`config.mk`:
```
export PLATFORM = ihp-sg13g2
export DESIGN_NAME = irq_request_ctrl
export DESIGN_NICKNAME = d
export VERILOG_FILES = /design/src/rtl/irq_pkg.sv /design/src/rtl/irq_timer.sv /design/src/rtl/irq_request_ctrl.sv
export SDC_FILE = /design/constraint.sdc
export NUM_CORES = 1
export LEC_CHECK = 0
export BUFFER_PORTS_ARGS = -buffer_cell sg13g2_buf_2
export CAP_MARGIN = 20
export CELL_PAD_IN_SITES_DETAIL_PLACEMENT = 1
export CELL_PAD_IN_SITES_GLOBAL_PLACEMENT = 1
export CORE_MARGIN = 20
export CORE_UTILIZATION = 46
export CTS_BUF_LIST = sg13g2_buf_16
export DETAILED_ROUTE_END_ITERATION = 16
export GPL_TIMING_DRIVEN = 0
export PLACE_DENSITY_LB_ADDON = 0.1
export REMOVE_ABC_BUFFERS = 1
export SYNTH_ARGS = -nofsm -noshare
export SYNTH_HDL_FRONTEND = slang
export SYNTH_SLANG_ARGS = --single-unit
```
`constraint.sdc`:
```
create_clock -name clk -period 2.65 [get_ports clk]
set_clock_uncertainty 0.2 [all_clocks]
set_input_delay 0.53 -clock clk [delete_from_list [all_inputs] [get_ports clk]]
set_output_delay 0.53 -clock clk [all_outputs]
set_load 0.01 [all_outputs]
```
`src/rtl/irq_pkg.sv`:
```
// Shared constants for the timer/abnormal interrupt request controller:
// register map, TCON bit positions, cause codes and FSM state encoding.
package irq_pkg;

  localparam logic [1:0] ADDR_TH   = 2'd0;
  localparam logic [1:0] ADDR_TL   = 2'd1;
  localparam logic [1:0] ADDR_TCON = 2'd2;

  localparam int TCON_EN  = 0;
  localparam int TCON_IE  = 1;
  localparam int TCON_EXP = 2;

  localparam logic [31:0] TL_MAX = 32'hFFFF_FFFF;

  typedef enum logic [1:0] {
    CAUSE_NONE  = 2'd0,
    CAUSE_TIMER = 2'd1,
    CAUSE_UNDEF = 2'd2,
    CAUSE_OVF   = 2'd3
  } cause_e;

  typedef enum logic [1:0] {
    ST_IDLE    = 2'd0,
    ST_REQ     = 2'd1,
    ST_HANDLER = 2'd2
  } state_e;

endpackage

```
`src/rtl/irq_timer.sv`:
```
// Reload timer: TH reload, TL up-counter, TCON {expired, irq_en, run_en}.
// Ports: clk, reset_jump_inte_abn, register write/read bus, o_tmr_evt.
module irq_timer
  import irq_pkg::*;
(
  input  logic        clk,
  input  logic        reset_jump_inte_abn,
  input  logic        i_wr_en,
  input  logic [1:0]  i_wr_addr,
  input  logic [31:0] i_wr_data,
  input  logic [1:0]  i_rd_addr,
  output logic [31:0] o_rd_data,
  output logic        o_tmr_evt
);

  logic [31:0] r_th;
  logic [31:0] r_tl;
  logic [2:0]  r_tcon;

  logic w_wr_th;
  logic w_wr_tl;
  logic w_wr_tcon;
  logic w_wrap;

  assign w_wr_th   = i_wr_en && (i_wr_addr == ADDR_TH);
  assign w_wr_tl   = i_wr_en && (i_wr_addr == ADDR_TL);
  assign w_wr_tcon = i_wr_en && (i_wr_addr == ADDR_TCON);

  // A software TL write suppresses the reload, so no expiry either.
  assign w_wrap = r_tcon[TCON_EN]
                && (r_tl == TL_MAX)
                && !w_wr_tl;

  assign o_tmr_evt = w_wrap && r_tcon[TCON_IE];

  always_ff @(posedge clk or posedge reset_jump_inte_abn) begin
    if (reset_jump_inte_abn) begin
      r_th   <= '0;
      r_tl   <= '0;
      r_tcon <= '0;
    end else begin
      if (w_wr_th)
        r_th <= i_wr_data;
      if (w_wr_tl)
        r_tl <= i_wr_data;
      else if (r_tcon[TCON_EN])
        r_tl <= (r_tl == TL_MAX) ? r_th : r_tl + 32'd1;
      if (w_wr_tcon) begin
        r_tcon[TCON_EN] <= i_wr_data[TCON_EN];
        r_tcon[TCON_IE] <= i_wr_data[TCON_IE];
      end
      // Hardware expiry beats a software clear in the same cycle.
      if (w_wrap)
        r_tcon[TCON_EXP] <= 1'b1;
      else if (w_wr_tcon && !i_wr_data[TCON_EXP])
        r_tcon[TCON_EXP] <= 1'b0;
    end
  end

  always_comb begin
    o_rd_data = '0;
    case (i_rd_addr)
      ADDR_TH:   o_rd_data = r_th;
      ADDR_TL:   o_rd_data = r_tl;
      ADDR_TCON: o_rd_data = {29'd0, r_tcon};
      default:   o_rd_data = '0;
    endcase
  end

endmodule

```
`src/rtl/irq_request_ctrl.sv`:
```
// Interrupt request controller: pending latches, abnormal-over-timer
// priority and IDLE/REQ/HANDLER request FSM around the reload timer.
module irq_request_ctrl
  import irq_pkg::*;
(
  input  logic        clk,
  input  logic        reset_jump_inte_abn,
  input  logic        wr_en,
  input  logic [1:0]  wr_addr,
  input  logic [31:0] wr_data,
  input  logic [1:0]  rd_addr,
  output logic [31:0] rd_data,
  input  logic        undef_inst_i,
  input  logic        ovf_i,
  input  logic        ack_i,
  input  logic        eret_i,
  output logic        req_interrupt_timer,
  output logic        req_abnormal,
  output logic [1:0]  cause,
  output logic        in_handler
);

  state_e r_state;
  cause_e r_cause;
  logic   r_req_t;
  logic   r_req_a;
  logic   r_inh;
  logic   r_pend_t;
  logic   r_pend_u;
  logic   r_pend_o;

  logic w_tmr_evt;
  logic w_abn_any;
  logic w_undef_any;
  logic w_tmr_any;
  logic w_ack;
  logic w_clr_a;
  logic w_clr_t;

  irq_timer u_timer (
    .clk                 (clk),
    .reset_jump_inte_abn (reset_jump_inte_abn),
    .i_wr_en             (wr_en),
    .i_wr_addr           (wr_addr),
    .i_wr_data           (wr_data),
    .i_rd_addr           (rd_addr),
    .o_rd_data           (rd_data),
    .o_tmr_evt           (w_tmr_evt)
  );

  // Same-cycle events count as pending so IDLE reacts on the next edge.
  assign w_abn_any   = r_pend_u | r_pend_o
                     | undef_inst_i | ovf_i;
  assign w_undef_any = r_pend_u | undef_inst_i;
  assign w_tmr_any   = r_pend_t | w_tmr_evt;

  assign w_ack   = (r_state == ST_REQ) && ack_i;
  assign w_clr_a = w_ack && r_req_a;
  assign w_clr_t = w_ack && r_req_t;

  always_ff @(posedge clk or posedge reset_jump_inte_abn) begin
    if (reset_jump_inte_abn) begin
      r_state  <= ST_IDLE;
      r_cause  <= CAUSE_NONE;
      r_req_t  <= 1'b0;
      r_req_a  <= 1'b0;
      r_inh    <= 1'b0;
      r_pend_t <= 1'b0;
      r_pend_u <= 1'b0;
      r_pend_o <= 1'b0;
    end else begin
      // New events win over the clear of the served source.
      r_pend_t <= (r_pend_t & ~w_clr_t) | w_tmr_evt;
      r_pend_u <= (r_pend_u & ~w_clr_a) | undef_inst_i;
      r_pend_o <= (r_pend_o & ~w_clr_a) | ovf_i;
      case (r_state)
        ST_IDLE: begin
          if (w_abn_any) begin
            r_state <= ST_REQ;
            r_req_a <= 1'b1;
            r_cause <= w_undef_any ? CAUSE_UNDEF
                                   : CAUSE_OVF;
          end else if (w_tmr_any) begin
            r_state <= ST_REQ;
            r_req_t <= 1'b1;
            r_cause <= CAUSE_TIMER;
          end
        end
        ST_REQ: begin
          if (ack_i) begin
            r_state <= ST_HANDLER;
            r_req_a <= 1'b0;
            r_req_t <= 1'b0;
            r_inh   <= 1'b1;
          end
        end
        ST_HANDLER: begin
          if (eret_i) begin
            r_state <= ST_IDLE;
            r_inh   <= 1'b0;
            r_cause <= CAUSE_NONE;
          end
        end
        default: begin
          r_state <= ST_IDLE;
        end
      endcase
    end
  end

  assign req_interrupt_timer = r_req_t;
  assign req_abnormal        = r_req_a;
  assign cause               = r_cause;
  assign in_handler          = r_inh;

endmodule

```
Word-level counts from Yosys, hierarchy flattened

Index checks and enable logic that the tools add are counted.
Widths: inputs -> output; s select.

Add/subtract/negate cells: 1
Muxes and demuxes: 23
Reduce and logical (&&, ||, !) cells: 25
Equal/unequal tests: 13
Bitwise gates (word level): 13

Operators by type and width:

| cell                  | number |
|---|---|
| $mux 32               | 3 |
| $pmux 32 s3           | 1 |
| $add 32x1->32 const B | 1 |
| $eq 32x32->1 const B  | 1 |
| $reduce_and 3->1      | 4 |
| $logic_and 1x1->1     | 10 |
| $mux 2                | 5 |
| $ne 2x2->1 const B    | 5 |
| $reduce_bool 2->1     | 5 |
| $mux 1                | 9 |
| $or 1x1->1            | 8 |
| $eq 2x1->1 const B    | 3 |
| $eq 2x2->1 const B    | 3 |
| $logic_not 2->1       | 3 |
| $pmux 1 s2            | 3 |
| $pmux 2 s3            | 1 |
| $pmux 2 s2            | 1 |
| $reduce_and 4->1      | 1 |
| $and 1x1->1           | 3 |
| $ne 3x3->1 const B    | 1 |
| $logic_not 1->1       | 2 |
| $not 1->1             | 2 |

Input bits: 43
Logic and storage cells: 87
Output and inout port bits: 37
Register bits after elaboration: 77

Depth between registers and ports, before layout

Gate-level depths: netlist of the first run.

Word-level depth: 9
Depth in mapped cells: 9
Mapped depth without buffers: 6

By module

A second synthesis of the first run with hierarchy kept.

Cells, all modules: 525
Area, all modules: 8490.7 sq um

By module, submodules not included:

| module           | area each (sq um) | sequential area each (sq um) | cells each | instances |
|---|---|---|---|---|
| irq_timer        | 7625.2            | 3282.2                       | 476        | 1 |
| irq_request_ctrl | 865.4             | 489.9                        | 49         | 1 |

Least setup slack after synthesis of the first run

Ideal clock, no wire load.

Path kind: input port to output port
Start: in rd_addr[1]
End: out rd_data[0]
Arrival: 1.037 ns
Stages on the path: 4
Path slack: 0.883 ns
Path buffers: 2
Data required time: 1.920 ns
Cell sequence: buf_1 > buf_1 > a21oi_1 > o21ai_1

Word-level cells in the longest chain between the ends: 2
Elaborated cells on any way between the ends: 4
Classes of those cells: 2 x eq/ne; 1 x mux; 1 x reduce/logical

RTL lines:

| item                                     | RTL line               | RTL |
|---|---|---|
| start, declared                          | irq_request_ctrl.sv:11 | `input logic [1:0] rd_addr,` |
| $eq 2x2->1, or another cell as far along | irq_timer.sv:62        | `case (i_rd_addr)` |
| $pmux 32 s3 (*)                          | irq_timer.sv:62        |  |
| end, declared                            | irq_request_ctrl.sv:12 | `output logic [31:0] rd_data,` |

Mark *: on every way between the ends. The rest lies on a longest branch, timed or not.

Worst setup path in the final report of the first run

Start: in rd_addr[1]
End: out rd_data[2]

The elaborated chain is that of the path after synthesis.

==> flow_metrics.tcl, run 1 <==
set metrics [dict create \
    r2r_slack_ns 0.36 \
    port_buffers 79 \
    multi_input_area_mm2 0.003979 \
    first_global_vias 4395 \
    slew_headroom 0.7899 \
    clock_tree.buffer_depth 2 \
    final_layout_size_suffix_gt1_frac 0.1648 \
    drv_fanout 1 \
    dp.cells 617 \
    worstSetupStartpointType "primary input" \
    cap_violations 0 \
    diodes 0 \
    p_leak_nw 466.1 \
    grt.total_usage 0.09278 \
    grt_max_degree 17 \
    finalHoldViolCount 0 \
    rsz0062_at_grt "no" \
    worstReg2RegStart "u_timer.r_tl[1]" \
    startpoint "rd_addr[1]" \
    coreArea_mm2 0.01727 \
    seq_area_frac_synth 0.4529 \
    synth.distinct_cells 35 \
    cts_root_buffer "buf_16" \
    ant_nets 0 \
    die_y_um 174.6 \
    cp-end-kind "output pin" \
    crit_end "rd_data[2]" \
    cts_buffers 17 \
    yosysWarnings 1 \
    fmax_mhz 406.7 \
    post-cts-setup-buffer-count 0 \
    ctsResizeCount 0 \
    htreeDepth 4 \
    vdd_drop_max_v 0.004963 \
    cts_num_sinks 77 \
    syn_to_final_growth_pct 17.47 \
    finalWirelength_mm 20.98 \
    r2r-end "u_timer.r_tl[0]" \
    critPathMaxFanout 8 \
    syn_inst 526 \
    crit_required_ns 1.92 \
    viasPerCell 6.575 \
    period_share 0.9278 \
    cp.arrival_ns 1.73 \
    overflow 0 \
    dp_hpwl_mm 15.95 \
    drt_iter0_drc 179 \
    reg2regPathDepth 9 \
    setup_viol 0 \
    slew_viol_final 0 \
    power_density_mw_per_mm2 418.6 \
    hp-class "reg2reg" \
    postCtsHoldBufs 0 \
    wire_per_inst_um 32.94 \
    fill_cells 1171 \
    die_x_um 174.6 \
    rows 34 \
    post-route-util 0.5665 \
    drtPass1Iterations 4 \
    gp_congestion 0.5149 \
    period_needed_ns 2.459 \
    grt_pass1_wl_mm 31.85 \
    ys_ff_latch 77 \
    dieArea_mm2 0.03047 \
    synth_area_per_cell_um2 15.84 \
    cts_tree "built" \
    n_tap_cell 0 \
    drc_errors 0 \
    start_util 0.4822 \
    worstSetupPathType "in2out" \
    seqCellArea_mm2 0.003772 \
    status "finished, violations left" \
    clk_latency_ns 0.22 \
    clkTransAtPathRegs_ns 0.02 \
    synth_area_mm2 0.008330 \
    worstMarginPinSlew_ns 0.5268 \
    vias 4188 \
    grt_antenna_before_repair 0 \
    violations "max-fanout violations" \
    final_nets 679 \
    whs_ns 0.09721 \
    stdcell_count 637 \
    pin_count 80 \
]
synthesized netlist by cell type, drive strengths merged:
cell type / number / area (um2)
dfrbpq: 77 / 3772
or3: 4 / 54.43
a21o: 18 / 228.6
and3: 2 / 25.40
nand3: 16 / 145.2
and4: 4 / 59.88
mux2: 35 / 635.0
or2: 8 / 74.39
xor2: 8 / 116.1
or4: 2 / 29.03
nor4: 12 / 141.5
nand2b: 36 / 326.6
nand2: 71 / 526.2
inv: 20 / 108.9
and2: 4 / 36.29
a21oi: 51 / 462.7
a221oi: 7 / 101.6
nand3b: 1 / 12.70
xnor2: 11 / 159.7
nor3: 18 / 170.6
buf: 46 / 469.9
a22oi: 9 / 97.64
nor2b: 7 / 63.50
nand4: 6 / 65.32
nor2: 19 / 137.9
o21ai: 34 / 308.4
report_power, final:
group	internal (W)	switching (W)
registers	0.00191	0.000185
logic	0.000325	0.000344
clock network	0.000928	0.000402
total	0.00317	0.000931
critical path, stage by stage:
cell and delay [ns]:
buf_2 0.06, buf_1 0.20, buf_1 0.27, buf_1 0.26, a21oi_1 0.13, o21ai_1 0.15, buf_2 0.13
registers in the layout (all words and copies together) (netlist names):
| name | cells |
|---|---|
| r_pend_o | 1 |
| in_handler | 1 |
| req_interrupt_timer | 1 |
| u_timer.r_tl | 32 |
| req_abnormal | 1 |
| u_timer.r_th | 32 |
| cause | 2 |
| u_timer.r_tcon | 3 |
| r_pend_u | 1 |
| r_state | 2 |
| r_pend_t | 1 |
layout by cell type, fill, tap and decap left out, drive strengths merged, types with 19 or more instances in the layout:
cell type,n
buf,154
dfrbpq,77
nand2,71
a21oi,51
nand2b,36
mux2,35
o21ai,34
inv,23
nor2,19
metal layers:
| metal | wire length [um] | GRT usage | vias up |
|---|---|---|---|
| Metal2 | 12020 | 0.2513 | 1995 |
| Metal4 | 460 | 0 | 0 |
| Metal1 | - | - | 2098 |
| Metal3 | 8500 | 0.1339 | 95 |
| Metal5 | 0 | 0 | - |
metrics by stage:
| step | area (um2) | power [W] | setup WS [ns] | TNS (ns) |
|---|---|---|---|---|
| global placement | 8577 | 0.002722 | -1.335 | -89.53 |
| detailed placement | 8998 | 0.002769 | 0.2023 | 0 |
| floorplan | 7860 | 0.002495 | -0.1098 | -3.431 |
| CTS | 9785 | 0.004112 | 0.1572 | 0 |
| finish | 9785 | 0.004096 | 0.1913 | 0 |
| global route | 9785 | 0.004250 | 0.05720 | 0 |
how the worst min path moves through the flow:
stage | startpoint | end | slack [ns] | depth (start not counted)
after global routing | cause[1] | cause[1] | 0.11 | 2
after CTS | u_timer.r_th[17] | u_timer.r_tl[17] | 0.1 | 2
final | r_pend_t | r_pend_t | 0.1 | 2
after floorplan | r_pend_t | r_pend_t | 0.07 | 2
after detailed placement | cause[1] | cause[1] | 0.09 | 2
after global placement | u_timer.r_th[17] | u_timer.r_tl[17] | 0.08 | 2
layout make-up:
type,instances,share of cell area
Clock inverter,3,0.001669
Inverter,20,0.01113
Sequential cell,77,0.3855
Timing Repair Buffer,137,0.1163
Multi-Input combinational cell,383,0.4066
Clock buffer,17,0.07881
cells by family (layout without fill, tap and decap cells):
group,Yosys count,count (layout),synth area share
flops,77,77,0.4529
compound gates,119,119,0.1439
simple gates,210,210,0.2244
mux,35,35,0.07624
buf+inv,66,177,0.06949
xor+xnor,19,19,0.03311
No activity file was read; power rests on OpenSTA's default activity.
==> inputs of run 2 (changes only) <==
--- a/config.mk
+++ b/config.mk
@@ -5,7 +5,7 @@
 export SDC_FILE = /design/constraint.sdc
 export NUM_CORES = 1
 export LEC_CHECK = 0
-export BUFFER_PORTS_ARGS = -buffer_cell sg13g2_buf_2
+export BUFFER_PORTS_ARGS = -buffer_cell sg13g2_buf_4
 export CAP_MARGIN = 20
 export CELL_PAD_IN_SITES_DETAIL_PLACEMENT = 1
 export CELL_PAD_IN_SITES_GLOBAL_PLACEMENT = 1
==> run 2 against run 1 <==
Net effect: the run still ends with max-fanout violations unresolved; utilization grew 2.5 points; flip-flop and latch count is the same; largest power group unchanged; clock power is essentially flat; critical endpoint unchanged; maximum frequency grew 0.43%; critical path type unchanged; cell count grew 0.16%; sequential power is essentially flat; setup slack gained 0.010 ns; via count shrank 0.41%.
==> flow_metrics.tcl, run 2 (same netlist as run 1, synthesis figures left out) <==
set metrics [dict create \
    coreArea_mm2 0.01727 \
    cp_cell_sequence "buf_4 > buf_1 > buf_1 > buf_1 > a21oi_1 > o21ai_1 > buf_4" \
    rows 34 \
    grt_pass1_wl_mm 32.14 \
    vdd_drop_max_v 0.003284 \
    worstSetupPathType "in2out" \
    slew_viol_final 0 \
    cap_violations 0 \
    drv_fanout 1 \
    cts_num_sinks 77 \
    grt_antenna_before_repair 0 \
    holdPathEnd "u_timer.r_tl[17]" \
    critPathMaxFanout 8 \
    postCtsHoldBufs 0 \
    dp.cells 618 \
    overflow 0 \
    viasPerCell 6.538 \
    first_global_vias 4396 \
    dieArea_mm2 0.03047 \
    pre_cts_slack_ns 0.2182 \
    status "finished, violations left" \
    cp.arrival_ns 1.72 \
    p_total_w 0.004146 \
    final_layout_size_suffix_gt1_frac 0.1646 \
    stdcell_count 638 \
    post-cts-setup-buffer-count 0 \
    reg2regPathDepth 9 \
    grt_max_degree 17 \
    ant_nets 0 \
    hp-class "reg2reg" \
    drtPass1Iterations 4 \
    htreeDepth 4 \
    period_share 0.9239 \
    drt_iter0_drc 210 \
    r2r-end "u_timer.r_tl[0]" \
    wire_per_inst_um 32.73 \
    dp_hpwl_mm 15.77 \
    port_buffers 79 \
    rsz0062_at_grt "no" \
    min_path_cells 2 \
    ctsResizeCount 0 \
    cts_tree "built" \
    die_x_um 174.6 \
    worstMarginPinSlew_ns 0.5410 \
    clk_latency_ns 0.21 \
    start_util 0.4822 \
    fmax_mhz 408.4 \
    cpMostUsedCell "buf_1" \
    cts_root_buffer "buf_16" \
    pin_count 80 \
    layout_common_cells "buf_4 (79), dfrbpq_1 (77), nand2_1 (68)" \
    clkTransAtPathRegs_ns 0.02 \
    diodes 0 \
    min-delay-start "u_timer.r_th[17]" \
    top_regs "u_timer.r_th: 32 flops, u_timer.r_tl: 32 flops, u_timer.r_tcon: 3 flops" \
    cp-end-kind "output pin" \
    multi_input_area_mm2 0.003979 \
    mostFrequentLayoutCell "buf_4" \
    fill_cells 1138 \
    finalWirelength_mm 20.88 \
    setup_viol 0 \
    worstSetupStartpointType "primary input" \
    finalHoldViolCount 0 \
    seqCellArea_mm2 0.003772 \
    n_tap_cell 0 \
    crit_path_max_incr_delay_ns 0.27 \
    grt.total_usage 0.09365 \
    violations "max-fanout violations" \
    gp_congestion 0.5172 \
    period_needed_ns 2.448 \
    cts_buffers 17 \
    crit_required_ns 1.92 \
    finalWorstSetupSlack_ns 0.2017 \
    slew_headroom 0.7843 \
    cp_slowest_cell "buf_1" \
    p_leak_nw 450.1 \
    r2r_slack_ns 0.44 \
    vias 4171 \
    drc_errors 0 \
    syn_to_final_growth_pct 22.72 \
    die_y_um 174.6 \
    clock_tree.buffer_depth 2 \
    final_nets 680 \
    worstReg2RegStart "u_timer.r_tl[1]" \
    power_density_mw_per_mm2 405.6 \
]
## run 2: how the worst max path moves through the flow
stage                          start                to  slack [ns]
after floorplan                wr_en   u_timer.r_th[0]       -0.11
after global placement         wr_en  u_timer.r_th[22]       -1.32
after detailed placement  rd_addr[1]        rd_data[2]        0.22
after CTS                 rd_addr[1]        rd_data[2]        0.20
after global routing      rd_addr[1]        rd_data[2]        0.07
final                     rd_addr[1]        rd_data[2]        0.20
## run 2: layer usage
metal | global-route usage | routed length, um | vias up
Metal4 | 0 | 628 | 3
Metal3 | 0.1338 | 8545 | 104
Metal1 | - | - | 2096
Metal5 | 0 | 20 | -
Metal2 | 0.2554 | 11690 | 1968
## run 2: power by group
part	total, W	internal, W	switching [W]
combinational	0.000724	0.000374	0.000350
clock	0.00133	0.000928	0.000398
sequential	0.00210	0.00191	0.000183
total	0.00415	0.00321	0.000931
## run 2: metrics by stage
stage,cell area (um2),utilization,hold WS (ns),setup TNS (ns)
2_1_floorplan,7860,-,0.07335,-3.431
3_3_place_gp,9007,0.5214,0.08508,-88.31
3_5_place_dp,9435,0.5462,0.09097,0
4_1_cts,10220,0.5918,0.09812,0
5_1_grt,10220,0.5918,0.1188,0
6_report,10220,0.5918,0.09731,0
## run 2: critical path, delay by kind of cell
kind / cells / cell delay, ns
compound gates: 2 / 0.26
buf+inv: 5 / 0.92
## run 2: final cells by class
| class | count | share of cell area |
|---|---|---|
| Multi-Input combinational cell | 383 | 0.3892 |
| Inverter | 20 | 0.01065 |
| Timing Repair Buffer | 138 | 0.1541 |
| Clock buffer | 17 | 0.07544 |
| Sequential cell | 77 | 0.3690 |
| Clock inverter | 3 | 0.001597 |
==> inputs of run 3 (changes only) <==
--- a/config.mk
+++ b/config.mk
@@ -10,7 +10,7 @@
 export CELL_PAD_IN_SITES_DETAIL_PLACEMENT = 1
 export CELL_PAD_IN_SITES_GLOBAL_PLACEMENT = 1
 export CORE_MARGIN = 20
-export CORE_UTILIZATION = 46
+export CORE_UTILIZATION = 40
 export CTS_BUF_LIST = sg13g2_buf_16
 export DETAILED_ROUTE_END_ITERATION = 16
 export GPL_TIMING_DRIVEN = 0
==> run 3 against run 2 <==
Net effect: the run still ends with max-fanout violations unresolved; die area grew 11%; critical path depth grew 1; combinational power shrank 0.8%.
==> flow_metrics.tcl, run 3 (same netlist as run 1, synthesis figures left out) <==
set metrics [dict create \
    min_path_cells 2 \
    layout_common_cells "buf_4 (79), dfrbpq_1 (77), nand2_1 (68)" \
    first_global_vias 4412 \
    r2r-end "u_timer.r_tl[8]" \
    holdPathEnd "u_timer.r_tl[17]" \
    fmax_mhz 419.6 \
    start_util 0.4136 \
    dp.cells 616 \
    status "finished, violations left" \
    period_share 0.8994 \
    seqPwrFrac 0.505 \
    drt_iter0_drc 191 \
    diodes 0 \
    fill_cells 1348 \
    crit_path_max_incr_delay_ns 0.51 \
    grt_antenna_before_repair 0 \
    cpMostUsedCell "buf_1" \
    cp-end-kind "register" \
    pwr-share-comb 0.173 \
    wire_per_inst_um 32.24 \
    critPathMaxFanout 8 \
    htreeDepth 4 \
    p_int_w 0.003214 \
    dieArea_mm2 0.03397 \
    drc_errors 0 \
    finalHoldViolCount 0 \
    worstSetupPathType "reg2reg" \
    finalWirelength_mm 20.51 \
    vdd_drop_max_v 0.004761 \
    coreArea_mm2 0.02014 \
    rows 37 \
    cts_buffers 17 \
    cap_violations 0 \
    cp_cell_sequence "buf_1 > buf_1 > buf_1 > nand2_1 > nor4_1 > buf_1 > a221oi_1 > inv_1" \
    port_buffers 79 \
    reg2regPathDepth 8 \
    worstMarginPinSlew_ns 0.5531 \
    wl_metal4_um 562 \
    worst-path-buf-inv 5 \
    cp.arrival_ns 2.27 \
    cts_root_buffer "buf_16" \
    rsz0062_at_grt "no" \
    clk_latency_ns 0.22 \
    wl_metal3_mm 8.745 \
    seqCellArea_mm2 0.003772 \
    drtPass1Iterations 4 \
    grt_pass1_wl_mm 31.82 \
    multi_input_area_mm2 0.003979 \
    swShare 0.2244 \
    post-cts-setup-buffer-count 0 \
    final_nets 678 \
    post-route-util 0.5068 \
    slew_headroom 0.7794 \
    dp_hpwl_mm 15.87 \
    worstReg2RegStart "u_timer.r_tcon[0]" \
    overflow 0 \
    drv_fanout 1 \
    final_layout_size_suffix_gt1_frac 0.1651 \
    mostFrequentLayoutCell "buf_4" \
    ctsResizeCount 0 \
    cp_top_family "buffers and inverters" \
    top_regs "u_timer.r_th: 32 flops, u_timer.r_tl: 32 flops, u_timer.r_tcon: 3 flops" \
    setup_viol 0 \
    die_x_um 184.3 \
    grt_max_degree 17 \
    min-delay-start "u_timer.r_th[17]" \
    p_sw_w 0.0009302 \
    clkTransAtPathRegs_ns 0.02 \
    clock_tree.buffer_depth 2 \
    period_needed_ns 2.384 \
    cts_num_sinks 77 \
    stdcell_count 636 \
    syn_to_final_growth_pct 22.54 \
    p_leak_nw 635.0 \
    pwr-share-clk 0.322 \
    postCtsHoldBufs 0 \
    drt-metal2-wl_mm 11.20 \
    grt.total_usage 0.08323 \
    die_y_um 184.3 \
    power_density_mw_per_mm2 406.1 \
    vias 4044 \
    n_tap_cell 0 \
    viasPerCell 6.358 \
    r2r_slack_ns 0.27 \
    startpoint "u_timer.r_tcon[0]" \
    hp-class "reg2reg" \
    worstSetupStartpointType "register" \
    violations "max-fanout violations" \
    slew_viol_final 0 \
    cp_slowest_cell "nor4_1" \
    ant_nets 0 \
    gp_congestion 0.5002 \
    pin_count 80 \
    cts_tree "built" \
    crit_required_ns 2.54 \
]
run 3: cell types whose count changed in the layout (fill, tap and decap cells not counted):
cell   change
buf_1      -2
run 3: worst max path at each step:
stage / end / slack, ns / depth (start not counted)
after CTS: u_timer.r_tl[8] / 0.27 / 8
after global routing: u_timer.r_tl[8] / 0.07 / 8
after detailed placement: u_timer.r_tl[8] / 0.19 / 9
after global placement: u_timer.r_th[22] / -1.38 / 4
final: u_timer.r_tl[8] / 0.27 / 8
after floorplan: u_timer.r_th[0] / -0.11 / 3
run 3: final cells by class:
type | count | area share
flip-flops and latches | 77 | 0.3695
clock buffers | 17 | 0.07554
clock inverters | 3 | 0.001600
repair buffers | 136 | 0.1529
multi-input cells | 383 | 0.3898
inverters | 20 | 0.01066
run 3: per-layer routing:
metal | vias to the layer above | share of wire | GRT usage
Metal1 | 2093 | - | -
Metal2 | 1888 | 0.55 | 0.2160
Metal3 | 63 | 0.43 | 0.1273
Metal4 | 0 | 0.027 | 0
Metal5 | - | 0 | 0
run 3: worst reg2reg max path, stage delays in order, from the launching register on:
cell and delay (ns):
dfrbpq_1 0.16, buf_1 0.18, buf_1 0.24, buf_1 0.25, nand2_1 0.22, nor4_1 0.51
buf_1 0.31, a221oi_1 0.13, inv_1 0.05
run 3: stage by stage:
stage	hold slack, ns	power [W]	setup TNS (ns)	worst slack (ns)	cell area, um2
finish	0.09990	0.004145	0	0.2665	10210
floorplan	0.07335	0.002495	-3.431	-0.1098	7860
detailed placement	0.09227	0.002821	0	0.1935	9420
global placement	0.08607	0.002783	-92.83	-1.379	9007
global route	0.1213	0.004306	0	0.07263	10210
CTS	0.09944	0.004168	0	0.2662	10210
run 3: power groups by stage:
stage / Sequential, W / Combinational (W) / Clock, W
5_1_grt: 0.00212 / 0.000798 / 0.00139
3_5_place_dp: 0.00210 / 0.000718 / 0
3_3_place_gp: 0.00212 / 0.000660 / 0
6_report: 0.00209 / 0.000718 / 0.00133
4_1_cts: 0.00209 / 0.000726 / 0.00135
2_1_floorplan: 0.00207 / 0.000426 / 0
